<file path="src/rtl/pipe_hazard_controller.sv">
// Hazard sequencing for the 5-stage RV32I pipeline: stage enables, D/E flushes,
// Execute forwarding selects and a dmem wait FSM. Optional stats under HAZARD_STATS_EN.
module pipe_hazard_controller #(
  parameter int unsigned MEM_TIMEOUT = 64,
  parameter int unsigned CNT_W       = 32
) (
  input  logic             clock,
  input  logic             async_reset,
  input  logic [4:0]       Rs1_D,
  input  logic [4:0]       Rs2_D,
  input  logic [4:0]       Rs1_E,
  input  logic [4:0]       Rs2_E,
  input  logic [4:0]       Rd_E,
  input  logic             mem_read_E,
  input  logic             branch_taken_E,
  input  logic [4:0]       Rd_M,
  input  logic [4:0]       Rd_W,
  input  logic             reg_write_M,
  input  logic             reg_write_W,
  input  logic             dmem_req_M,
  input  logic             dmem_ack,
  output logic             enable_F,
  output logic             enable_D,
  output logic             enable_E,
  output logic             enable_M,
  output logic             enable_W,
  output logic             sync_reset_D,
  output logic             sync_reset_E,
  output logic [1:0]       fwd_A_E,
  output logic [1:0]       fwd_B_E,
  output logic             mem_error,
  output logic [CNT_W-1:0] stall_cycles,
  output logic [CNT_W-1:0] flush_count
);

  localparam int unsigned WC_W = (MEM_TIMEOUT > 2) ? $clog2(MEM_TIMEOUT) : 1;
  localparam logic [WC_W-1:0] WC_LAST = WC_W'(MEM_TIMEOUT - 1);

  typedef enum logic {
    ST_RUN,
    ST_MEM_WAIT
  } state_t;

  state_t          r_state;
  logic [WC_W-1:0] r_wait_cnt;
  logic            r_mem_error;

  logic w_timeout_hit;
  logic w_mem_stall;
  logic w_load_use;

  assign w_timeout_hit = (r_state == ST_MEM_WAIT) && (r_wait_cnt == WC_LAST);
  assign w_mem_stall   = dmem_req_M && !dmem_ack && !w_timeout_hit;
  assign w_load_use    = mem_read_E && (Rd_E != 5'd0) &&
                         ((Rd_E == Rs1_D) || (Rd_E == Rs2_D));

  function automatic logic [1:0] fwd_sel(input logic [4:0] rs,
                                         input logic       wr_m,
                                         input logic [4:0] rd_m,
                                         input logic       wr_w,
                                         input logic [4:0] rd_w);
    if (wr_m && (rd_m != 5'd0) && (rd_m == rs))
      return 2'b10;
    else if (wr_w && (rd_w != 5'd0) && (rd_w == rs))
      return 2'b01;
    else
      return 2'b00;
  endfunction

  // Reset level gates every combinational output so the pipe is frozen while held.
  always_comb begin
    enable_F     = 1'b0;
    enable_D     = 1'b0;
    enable_E     = 1'b0;
    enable_M     = 1'b0;
    enable_W     = 1'b0;
    sync_reset_D = 1'b1;
    sync_reset_E = 1'b1;
    fwd_A_E      = 2'b00;
    fwd_B_E      = 2'b00;
    if (async_reset) begin
      fwd_A_E = fwd_sel(Rs1_E, reg_write_M, Rd_M, reg_write_W, Rd_W);
      fwd_B_E = fwd_sel(Rs2_E, reg_write_M, Rd_M, reg_write_W, Rd_W);
      if (w_mem_stall) begin
        // whole pipe holds; pending branch / load-use re-evaluated after release
      end else if (branch_taken_E) begin
        {enable_F, enable_D, enable_E, enable_M, enable_W} = '1;
        sync_reset_D = 1'b0;
        sync_reset_E = 1'b0;
      end else if (w_load_use) begin
        {enable_E, enable_M, enable_W} = '1;
        sync_reset_E = 1'b0;
      end else begin
        {enable_F, enable_D, enable_E, enable_M, enable_W} = '1;
      end
    end
  end

  always_ff @(posedge clock or negedge async_reset) begin
    if (!async_reset) begin
      r_state     <= ST_RUN;
      r_wait_cnt  <= '0;
      r_mem_error <= 1'b0;
    end else begin
      case (r_state)
        ST_RUN: begin
          if (dmem_req_M && !dmem_ack) begin
            r_state    <= ST_MEM_WAIT;
            r_wait_cnt <= WC_W'(1);
          end
        end
        ST_MEM_WAIT: begin
          if (dmem_ack) begin
            r_state    <= ST_RUN;
            r_wait_cnt <= '0;
          end else if (w_timeout_hit) begin
            r_state     <= ST_RUN;
            r_wait_cnt  <= '0;
            r_mem_error <= 1'b1;
          end else if (r_wait_cnt != WC_LAST) begin
            r_wait_cnt <= r_wait_cnt + 1'b1;
          end
        end
        default: begin
          r_state    <= ST_RUN;
          r_wait_cnt <= '0;
        end
      endcase
    end
  end

  assign mem_error = r_mem_error;

`ifdef HAZARD_STATS_EN
  logic [CNT_W-1:0] r_stall_cycles;
  logic [CNT_W-1:0] r_flush_count;
  logic             w_stall_evt;
  logic             w_flush_evt;

  assign w_stall_evt = w_mem_stall || (w_load_use && !branch_taken_E);
  assign w_flush_evt = branch_taken_E && !w_mem_stall;

  always_ff @(posedge clock or negedge async_reset) begin
    if (!async_reset) begin
      r_stall_cycles <= '0;
      r_flush_count  <= '0;
    end else begin
      if (w_stall_evt && (r_stall_cycles != '1))
        r_stall_cycles <= r_stall_cycles + 1'b1;
      if (w_flush_evt && (r_flush_count != '1))
        r_flush_count <= r_flush_count + 1'b1;
    end
  end

  assign stall_cycles = r_stall_cycles;
  assign flush_count  = r_flush_count;
`else
  assign stall_cycles = '0;
  assign flush_count  = '0;
`endif

endmodule

</file>
<file path="config.mk">
export PLATFORM = asap7
export DESIGN_NAME = pipe_hazard_controller
export DESIGN_NICKNAME = d
export VERILOG_FILES = /design/src/rtl/pipe_hazard_controller.sv
export SDC_FILE = /design/constraint.sdc
export NUM_CORES = 1
export LEC_CHECK = 0
export ABC_AREA = 1
export BUFFER_PORTS_ARGS = -buffer_cell BUFx2_ASAP7_75t_R
export CAP_MARGIN = 10
export CORE_MARGIN = 1.5
export CORE_UTILIZATION = 46
export CORNER = BC
export DETAILED_ROUTE_END_ITERATION = 10
export PLACE_DENSITY = 0.95
export SLEW_MARGIN = 5
export SYNTH_ARGS = -nofsm -noshare
export SYNTH_HDL_FRONTEND = slang
export SYNTH_SLANG_ARGS = --single-unit
</file>
<file path="constraint.sdc">
# times in ps, capacitances in fF
create_clock -name clock -period 340 [get_ports clock]
set_input_delay 68 -clock clock [delete_from_list [all_inputs] [get_ports clock]]
set_output_delay 68 -clock clock [all_outputs]
set_load 2 [all_outputs]
</file>
==> results.toml, run 1 <==
[hold_path]
hold_path.class = "reg -> reg"
hp-start = "r_wait_cnt[5]"
whs_path_depth = 1
holdPathEnd = "r_wait_cnt[5]"

[drt]
routed_wirelength_um = 481
wl_per_cell_um = 1.66
firstDrtPassIters = 2
antenna_left = 0
top_layer = "M5"
wl_m2_um = 122
dr_wl_m3_um = 233
drt_iter0_drc = 14
wl_m4_um = 55
avgViaCountPerCell = 5.01
drc = 0
vias = 1454

[worst_setup_path]
end_kind = "output port"
required_ps = 272
crit_family = "simple AND/OR/NAND/NOR gates"
cpMaxStageDelayCell = "DFFASRHQNx1"
criticalPathCategory = "reg -> out"
path_buf_inv = 1
arrival_ps = 188
slowest_delay_ps = 54
reg2regPathDepth = 4
path_cells = "NOR2x2 > NAND2x2 > NOR2x1 > OAI21x1 > NOR2x1 > AOI21x1 > BUFx2"
cpMostUsedCell = "NOR2x1"
crit_fanout = 4
startpoint_type = "flip-flop"
setup.worst_path.start = "r_wait_cnt[0]"
r2r_setup_slack_ps = 199
r2r-end = "r_wait_cnt[0]"
rr_startpoint = "r_state"
cp.depth = 7

[clock_network]
clock-sinks = 8
cts.clk_slew.worst_paths_ps = 11
cts_max_level = 1
cts_buffer_depth = 2
cts_resized = 0
clock_latency_ps = 27
cts_buffers = 3
cts_tree = "built"
clockRootBuffer = "BUFx2"
postCtsHoldBufs = 0
cts_setup_buffers = 0

[synth]
synth_xor_area_frac = 0.254
synthTopCellsByArea = "BUFx2, DFFASRHQNx1, XNOR2x2, XOR2x2, NOR2x1"
synth_top_area_frac = 0.241
ys_ff_latch = 8
synth_comb_area_leader = "buffers and inverters"
synthAdderAreaFrac = 0
syn_area_per_cell_um2 = 0.112
yosysSeqAreaShare = 0.149
ys_types = 29
synth-compound-area-share = 0.111
netlist_area_um2 = 20.3
synth_warnings = 1
synth_cells = 182
yosys.area.top_type = "BUFx2"
synthSimpleGateAreaFrac = 0.211

[die]
die_h_um = 9.64
num_rows = 24
fp.coreArea_um2 = 42.7
start_util = 0.475
dieArea_um2 = 93.0
chipWidth_um = 9.64
ioPinCount = 119

[grt]
grt_max_degree = 14
gr-total-overflow = 0
grt_first_pass_wirelength_um = 728
grt_pass1_vias = 1559
track_usage = 0.0637

[timing]
hold_violations = 0
tightest_slew_ps = 43.4
finalSetupViolations = 0
finalSetupTns_ps = 0
drv_slew = 0
maxSlewHeadroom = 0.864
rsz0062_at_grt = "no"
finClkSkew_ps = 1.46
post-route-min-period_ps = 256
fmax_mhz = 3900
period_share = 0.754

[placement]
portBuffers = 54
dp_hpwl_um = 464
place_congestion = 0.519

[run]
cap_viol_max_count = 0

[finish]
fin_nets = 287
diodes = 0
final_util = 0.563
fillers = 244
syn_to_final_growth_pct = 18.4
final_layout_size_suffix_gt1_frac = 0.426

[outcome]
status = "complete, no violations"

[power_and_ir_drop]
power.static_leakage_uw = 0.0128
ir_worst_vdd_mv = 1.38
powerDensity_mw_per_mm2 = 6630
worst max path at each step:
stage | endpoint | slack [ps]
global route | sync_reset_E | 74
detailed placement | sync_reset_D | 94
finish | sync_reset_E | 84
CTS | sync_reset_E | 83
floorplan | enable_F | 114
global placement | sync_reset_E | 97
flip-flops by register name, summed over array words and instances, names as in the netlist:
register and count:
r_wait_cnt 6, r_state 1, mem_error 1
report_power, final:
| part | leakage [uW] | switching [uW] | internal [uW] |
|---|---|---|---|
| Combinational | 0.0119 | 48.8 | 47.0 |
| Sequential | 0.000840 | 8.48 | 31.6 |
| Clock | 0.000130 | 11.6 | 11.8 |
placed cells by master (no fill, tap or decap), types with 2 or more instances in the layout:
cell type,n
TIELOx1,64
BUFx2,57
XNOR2x2,18
NOR2x1,14
XOR2x2,13
INVx1,9
DFFASRHQNx1,8
TIEHIx1,8
AND3x1,6
AOI21x1,6
NAND3x1,4
OAI21x1,4
OA21x2,3
AND2x2,3
NAND2x2,3
NAND2x1,3
AO21x1,3
INVx3,2
NOR2x2,2
OR4x1,2
AO32x1,2
worst register-to-register path, stage by stage (launching register included):
cell	delay, ps
DFFASRHQNx1	57
NOR2x1	23
INVx1	16
NAND2x1	10
AO32x1	21
kinds of logic after synthesis:
kind of cell,Yosys count
buffers and inverters,79
other,2
xor gates and xnor gates,32
AOI/OAI and AO/OA,20
and+or+nand+nor,41
DFF,8
area by class of cell:
cell class | count | area, um2 | area share
Clock buffer | 3 | 0.219 | 0.00910
Inverter | 12 | 0.598 | 0.0249
Tie cell | 72 | 3.15 | 0.131
Multi-Input combinational cell | 93 | 11.7 | 0.487
Sequential cell | 8 | 3.03 | 0.126
Timing Repair Buffer | 54 | 3.94 | 0.164
Tap cell | 48 | 1.40 | 0.0583
cell usage after synthesis:
master	instances
AND2x2	3
XOR2x2	13
INVx3	2
DFFASRHQNx1	8
OA21x2	3
OR4x1	2
TIEHIx1	1
OR2x2	1
NAND2x2	3
OAI21x1	4
AO21x1	3
XNOR2x2	18
NOR2x2	2
NAND3x1	4
AOI21x1	6
NAND2x1	3
NOR2x1	14
OAI22x1	1
OR3x1	1
XOR2x1	1
AO32x1	2
AND4x1	1
AOI22x1	1
AND3x1	6
TIELOx1	1
INVx2	1
NOR3x1	1
INVx1	9
BUFx2	67
per-layer routing:
layer | GRT usage | vias up
M7 | 0 | -
M6 | 0 | 0
M5 | 0.0477 | 0
M4 | 0.0392 | 82
M3 | 0.132 | 140
M2 | 0.0941 | 677
M1 | - | 555
metrics by stage:
step	power [uW]	hold slack [ps]	setup slack, ps	instances	cell area [um2]
after floorplan	128	37.6	114	252	23.4
after global placement	134	39.5	96.5	287	23.8
after detailed placement	136	40.3	93.6	287	23.8
after CTS	159	40.5	82.8	290	24.0
after global routing	167	41.2	73.7	290	24.0
final	159	40.3	83.6	290	24.0
Note: power is estimated with default switching activity, not from simulation.
==> inputs of run 2 (changes only) <==
--- a/config.mk
+++ b/config.mk
@@ -9,10 +9,10 @@
 export BUFFER_PORTS_ARGS = -buffer_cell BUFx2_ASAP7_75t_R
 export CAP_MARGIN = 10
 export CORE_MARGIN = 1.5
-export CORE_UTILIZATION = 46
+export CORE_UTILIZATION = 43
 export CORNER = BC
 export DETAILED_ROUTE_END_ITERATION = 10
-export PLACE_DENSITY = 0.95
+export PLACE_DENSITY = 0.93
 export SLEW_MARGIN = 5
 export SYNTH_ARGS = -nofsm -noshare
 export SYNTH_HDL_FRONTEND = slang
==> constraint.sdc (replaced) <==
# times in ps, capacitances in fF
create_clock -name clock -period 250 [get_ports clock]
set_input_delay 50 -clock clock [delete_from_list [all_inputs] [get_ports clock]]
set_output_delay 50 -clock clock [all_outputs]
set_load 2 [all_outputs]
==> results.toml, run 2 (synthesis results as in run 1) <==
[worst_setup_path]
slowest_delay_ps = 54
startpoint_type = "flip-flop"
criticalPathCategory = "reg -> out"
crit_family = "simple AND/OR/NAND/NOR gates"
reg2regPathDepth = 4
path_buf_inv = 1
rr_startpoint = "r_wait_cnt[0]"
crit_fanout = 4
cpMostUsedCell = "NOR2x1"
r2r-end = "r_wait_cnt[5]"
end_kind = "output port"
cpMaxStageDelayCell = "DFFASRHQNx1"
r2r_setup_slack_ps = 110
arrival_ps = 191
path_cells = "NOR2x2 > NAND2x2 > NOR2x1 > OAI21x1 > NOR2x1 > AOI21x1 > BUFx2"
required_ps = 200

[finish]
final_cell_mix = "TIELOx1, BUFx2, XNOR2x2, NOR2x1, XOR2x2"
largest-register = "r_wait_cnt"
mostFrequentLayoutCell = "TIELOx1"
diodes = 0
fin_nets = 287
fillers = 290
syn_to_final_growth_pct = 18.7
final_util = 0.520
ff_latch_area_um2 = 3.03
multi_input_area_um2 = 11.7
final_layout_size_suffix_gt1_frac = 0.426
largest_register_ffs = 6

[clock_network]
clock_latency_ps = 28
cts_setup_buffers = 0
cts_tree = "built"
cts_max_level = 1
clockRootBuffer = "BUFx2"
cts_buffer_depth = 2
postCtsHoldBufs = 0
clock-sinks = 8
cts.clk_slew.worst_paths_ps = 11
cts_resized = 0
cts_buffers = 3

[grt]
track_usage = 0.0567
grt_pass1_vias = 1537
gr-total-overflow = 0
grt_max_degree = 14
grt_first_pass_wirelength_um = 706

[drt]
wl_per_cell_um = 1.59
drt_iter0_drc = 16
vias = 1418
routed_wirelength_um = 463
firstDrtPassIters = 2
antenna_left = 0
drc = 0
avgViaCountPerCell = 4.86

[power_and_ir_drop]
swShare = 0.432
power.static_leakage_uw = 0.0128
power.internal_uw = 123
finalPower_uw = 216
ir_worst_vdd_mv = 1.96
p_sw_uw = 93.3
clkPwrFrac = 0.149
pwr-share-comb = 0.599
seqPwrFrac = 0.253
powerDensity_mw_per_mm2 = 8970

[die]
fp.coreArea_um2 = 46.3
start_util = 0.438
die_h_um = 9.87
dieArea_um2 = 97.4
num_rows = 25
chipWidth_um = 9.87
ioPinCount = 119

[timing]
hold_violations = 0
finalSetupTns_ps = 0
drv_slew = 0
maxSlewHeadroom = 0.866
fmax_mhz = 4150
fin_ws_ps = 8.79
finClkSkew_ps = 1.30
tightest_slew_ps = 42.7
rsz0062_at_grt = "no"
post-route-min-period_ps = 241
period_share = 0.965
finalSetupViolations = 0

[placement]
dp_hpwl_um = 449
portBuffers = 54
place_congestion = 0.527
pre_cts_ws_ps = 37.9

[outcome]
status = "complete, no violations"

[run]
cap_viol_max_count = 0

[hold_path]
hold_path.class = "in -> async"
## run 2: cell counts in the layout (fill, tap and decap cells not counted)
No cell type changed its count.
## run 2: worst reg2reg max path: cells and delay by family (launching register included)
kind	cells	stage delay (ps)
AO/OA/AOI/OAI	1	11
flip-flops	1	55
AND/OR/NAND/NOR	3	60
## run 2: cell type report
cell class / count / share of cell area
inverters: 12 / 0.0248
tie cells: 72 / 0.131
repair buffers: 54 / 0.163
well taps: 50 / 0.0605
flip-flops and latches: 8 / 0.126
clock buffers: 3 / 0.00908
multi-input cells: 93 / 0.485
## run 2: how the worst max path moves through the flow
stage	start	to	slack [ps]	cells after the start
after floorplan	r_wait_cnt[0]	enable_F	58	6
after global placement	dmem_ack	sync_reset_E	40	8
after detailed placement	dmem_ack	sync_reset_E	38	8
after CTS	r_wait_cnt[0]	sync_reset_E	8	7
after global routing	r_wait_cnt[0]	sync_reset_E	0.9	7
final	r_wait_cnt[0]	sync_reset_E	9	7
## run 2: per-layer routing
metal | wire (um) | part of all wire | track usage | up-vias
M1 | - | - | - | 555
M2 | 123 | 0.27 | 0.0840 | 663
M3 | 212 | 0.46 | 0.112 | 127
M4 | 60 | 0.13 | 0.0423 | 73
M5 | 66 | 0.14 | 0.0421 | 0
M6 | 0 | 0 | 0 | 0
M7 | 0 | 0 | 0 | -
## run 2: through the flow
stage / std cells / cell area [um2] / hold slack (ps)
after floorplan: 252 / 23.4 / 33.1
after global placement: 289 / 23.9 / 38.7
after detailed placement: 289 / 23.9 / 40.4
after CTS: 292 / 24.1 / 22.8
after global routing: 292 / 24.1 / 23.2
final: 292 / 24.1 / 22.8
## run 2: power groups by stage
stage,logic [uW],clock network (uW),registers [uW]
6_report,129,32.2,54.6
5_1_grt,136,34.8,55.0
2_1_floorplan,120,0,54.4
4_1_cts,129,32.8,54.6
3_5_place_dp,128,0,55.3
3_3_place_gp,127,0,54.9
==> inputs of run 3 (changes only) <==
--- a/config.mk
+++ b/config.mk
@@ -13,6 +13,7 @@
 export CORNER = BC
 export DETAILED_ROUTE_END_ITERATION = 10
 export PLACE_DENSITY = 0.93
+export SETUP_SLACK_MARGIN = 10.0
 export SLEW_MARGIN = 5
 export SYNTH_ARGS = -nofsm -noshare
 export SYNTH_HDL_FRONTEND = slang
==> constraint.sdc (replaced) <==
# times in ps, capacitances in fF
create_clock -name clock -period 250 [get_ports clock]
set_input_delay 50 -clock clock [delete_from_list [all_inputs] [get_ports clock]]
set_output_delay 50 -clock clock [all_outputs]
set_load 0.5 [all_outputs]
==> results.toml, run 3 (synthesis results as in run 1) <==
[outcome]
status = "complete, no violations"

[timing]
finalSetupViolations = 0
post-route-min-period_ps = 233
drv_slew = 0
finalSetupTns_ps = 0
fmax_mhz = 4290
fin_ws_ps = 17.0
period_share = 0.932
tightest_slew_ps = 42.8
hold_violations = 0
maxSlewHeadroom = 0.866
finClkSkew_ps = 1.72
rsz0062_at_grt = "no"

[grt]
grt_util_m4 = 0.0407
grt_pass1_vias = 1582
grt_busiest_layer = "M3"
grt_max_degree = 14
groute.layer.m3.usage = 0.116
use_m2 = 0.0877
grt_first_pass_wirelength_um = 734
track_usage = 0.0588
gr-total-overflow = 0

[worst_setup_path]
slowest_delay_ps = 52
reg2regPathDepth = 5
r2r-end = "r_wait_cnt[5]"
cpMostUsedCell = "NOR2x1"
arrival_ps = 183
cpMaxStageDelayCell = "DFFASRHQNx1"
required_ps = 200
end_kind = "output port"
criticalPathCategory = "reg -> out"
setup.worst_path.start = "r_wait_cnt[1]"
rr_startpoint = "r_wait_cnt[0]"
startpoint_type = "flip-flop"
crit_family = "simple AND/OR/NAND/NOR gates"
path_buf_inv = 1
r2r_setup_slack_ps = 100
crit_fanout = 3
path_cells = "NOR2x2 > NAND2x2 > NOR2x1 > OAI21x1 > NOR2x1 > AOI21x1 > BUFx2"

[placement]
dp_hpwl_um = 453
pre_cts_ws_ps = 39.0
place_area_um2 = 23.9
place_congestion = 0.528
portBuffers = 54
place_inst = 289

[die]
num_rows = 25
chipWidth_um = 9.87
start_util = 0.438
dieArea_um2 = 97.4
ioPinCount = 119
die_h_um = 9.87
fp.coreArea_um2 = 46.3

[drt]
vias = 1449
firstDrtPassIters = 2
routed_wirelength_um = 476
drt_iter0_drc = 18
wl_per_cell_um = 1.61
avgViaCountPerCell = 4.90
drc = 0
antenna_left = 0

[run]
cap_viol_max_count = 0

[finish]
fin_nets = 291
mostFrequentLayoutCell = "TIELOx1"
syn_to_final_growth_pct = 20.4
largest-register = "r_wait_cnt"
final_util = 0.528
postLayoutCellArea_um2 = 24.4
largest_register_ffs = 6
diodes = 0
final_layout_size_suffix_gt1_frac = 0.435
final_cell_mix = "TIELOx1, BUFx2, XNOR2x2, NOR2x1, XOR2x2"
fin_cells = 296

[power_and_ir_drop]
power.static_leakage_uw = 0.0132
powerDensity_mw_per_mm2 = 8760
clkPwrFrac = 0.153
seqPwrFrac = 0.243
pwr-share-comb = 0.604
p_sw_uw = 83.4
power.internal_uw = 131
ir_worst_vdd_mv = 1.72
swShare = 0.389

[clock_network]
postCtsHoldBufs = 0
clock-sinks = 8
clockRootBuffer = "BUFx2"
cts_max_level = 1
cts_buffers = 3
cts_tree = "built"
clock_latency_ps = 28
cts_buffer_depth = 2
cts.clk_slew.worst_paths_ps = 12

[hold_path]
hold_path.class = "in -> async"
-- run 3: cell types whose count changed in the layout (fill, tap and decap cells not counted) --
cell   delta
BUFx3     +4
-- run 3: what timing repair did --
action | in CTS | in global routing
endpoints found under the setup margin | 1 | 1
setup buffers | 1 | 3
gates resized for setup | 0 | 0
pin swaps | 0 | 2
-- run 3: per-layer routing --
layer  up-vias  wire length (um)
M1         563                 -
M3         144               218
M6           0                 0
M2         669               125
M4          73                60
M7           -                 0
M5           0                72
-- run 3: stage by stage --
step                hold WS (ps)  total power [uW]
floorplan                   33.1               161
global placement            38.8               169
detailed placement          40.0               171
CTS                         22.6               207
global route                23.0               224
finish                      22.6               214
-- run 3: power by group through the flow --
| stage | Combinational (uW) | Sequential [uW] | Clock [uW] |
|---|---|---|---|
| after detailed placement | 115 | 55.4 | 0 |
| after global placement | 114 | 54.9 | 0 |
| after CTS | 121 | 53.3 | 33.1 |
| final | 129 | 52.1 | 32.7 |
| after global routing | 136 | 52.6 | 34.8 |
| after floorplan | 106 | 54.4 | 0 |
-- run 3: final cells by class --
cell class | instances | area, um2
timing repair buffer | 58 | 4.29
tap | 50 | 1.46
tie | 72 | 3.15
sequential | 8 | 3.03
inverter | 12 | 0.598
fill | 293 | 21.9
clock buffer | 3 | 0.219
multi-input combinational | 93 | 11.7
-- run 3: worst max-delay path by stage --
stage	cells after the start	to	slack, ps
final	7	sync_reset_E	17
after global routing	7	sync_reset_E	9
after CTS	7	sync_reset_E	13
after detailed placement	8	sync_reset_E	39
after global placement	8	sync_reset_E	43
after floorplan	6	enable_M	66
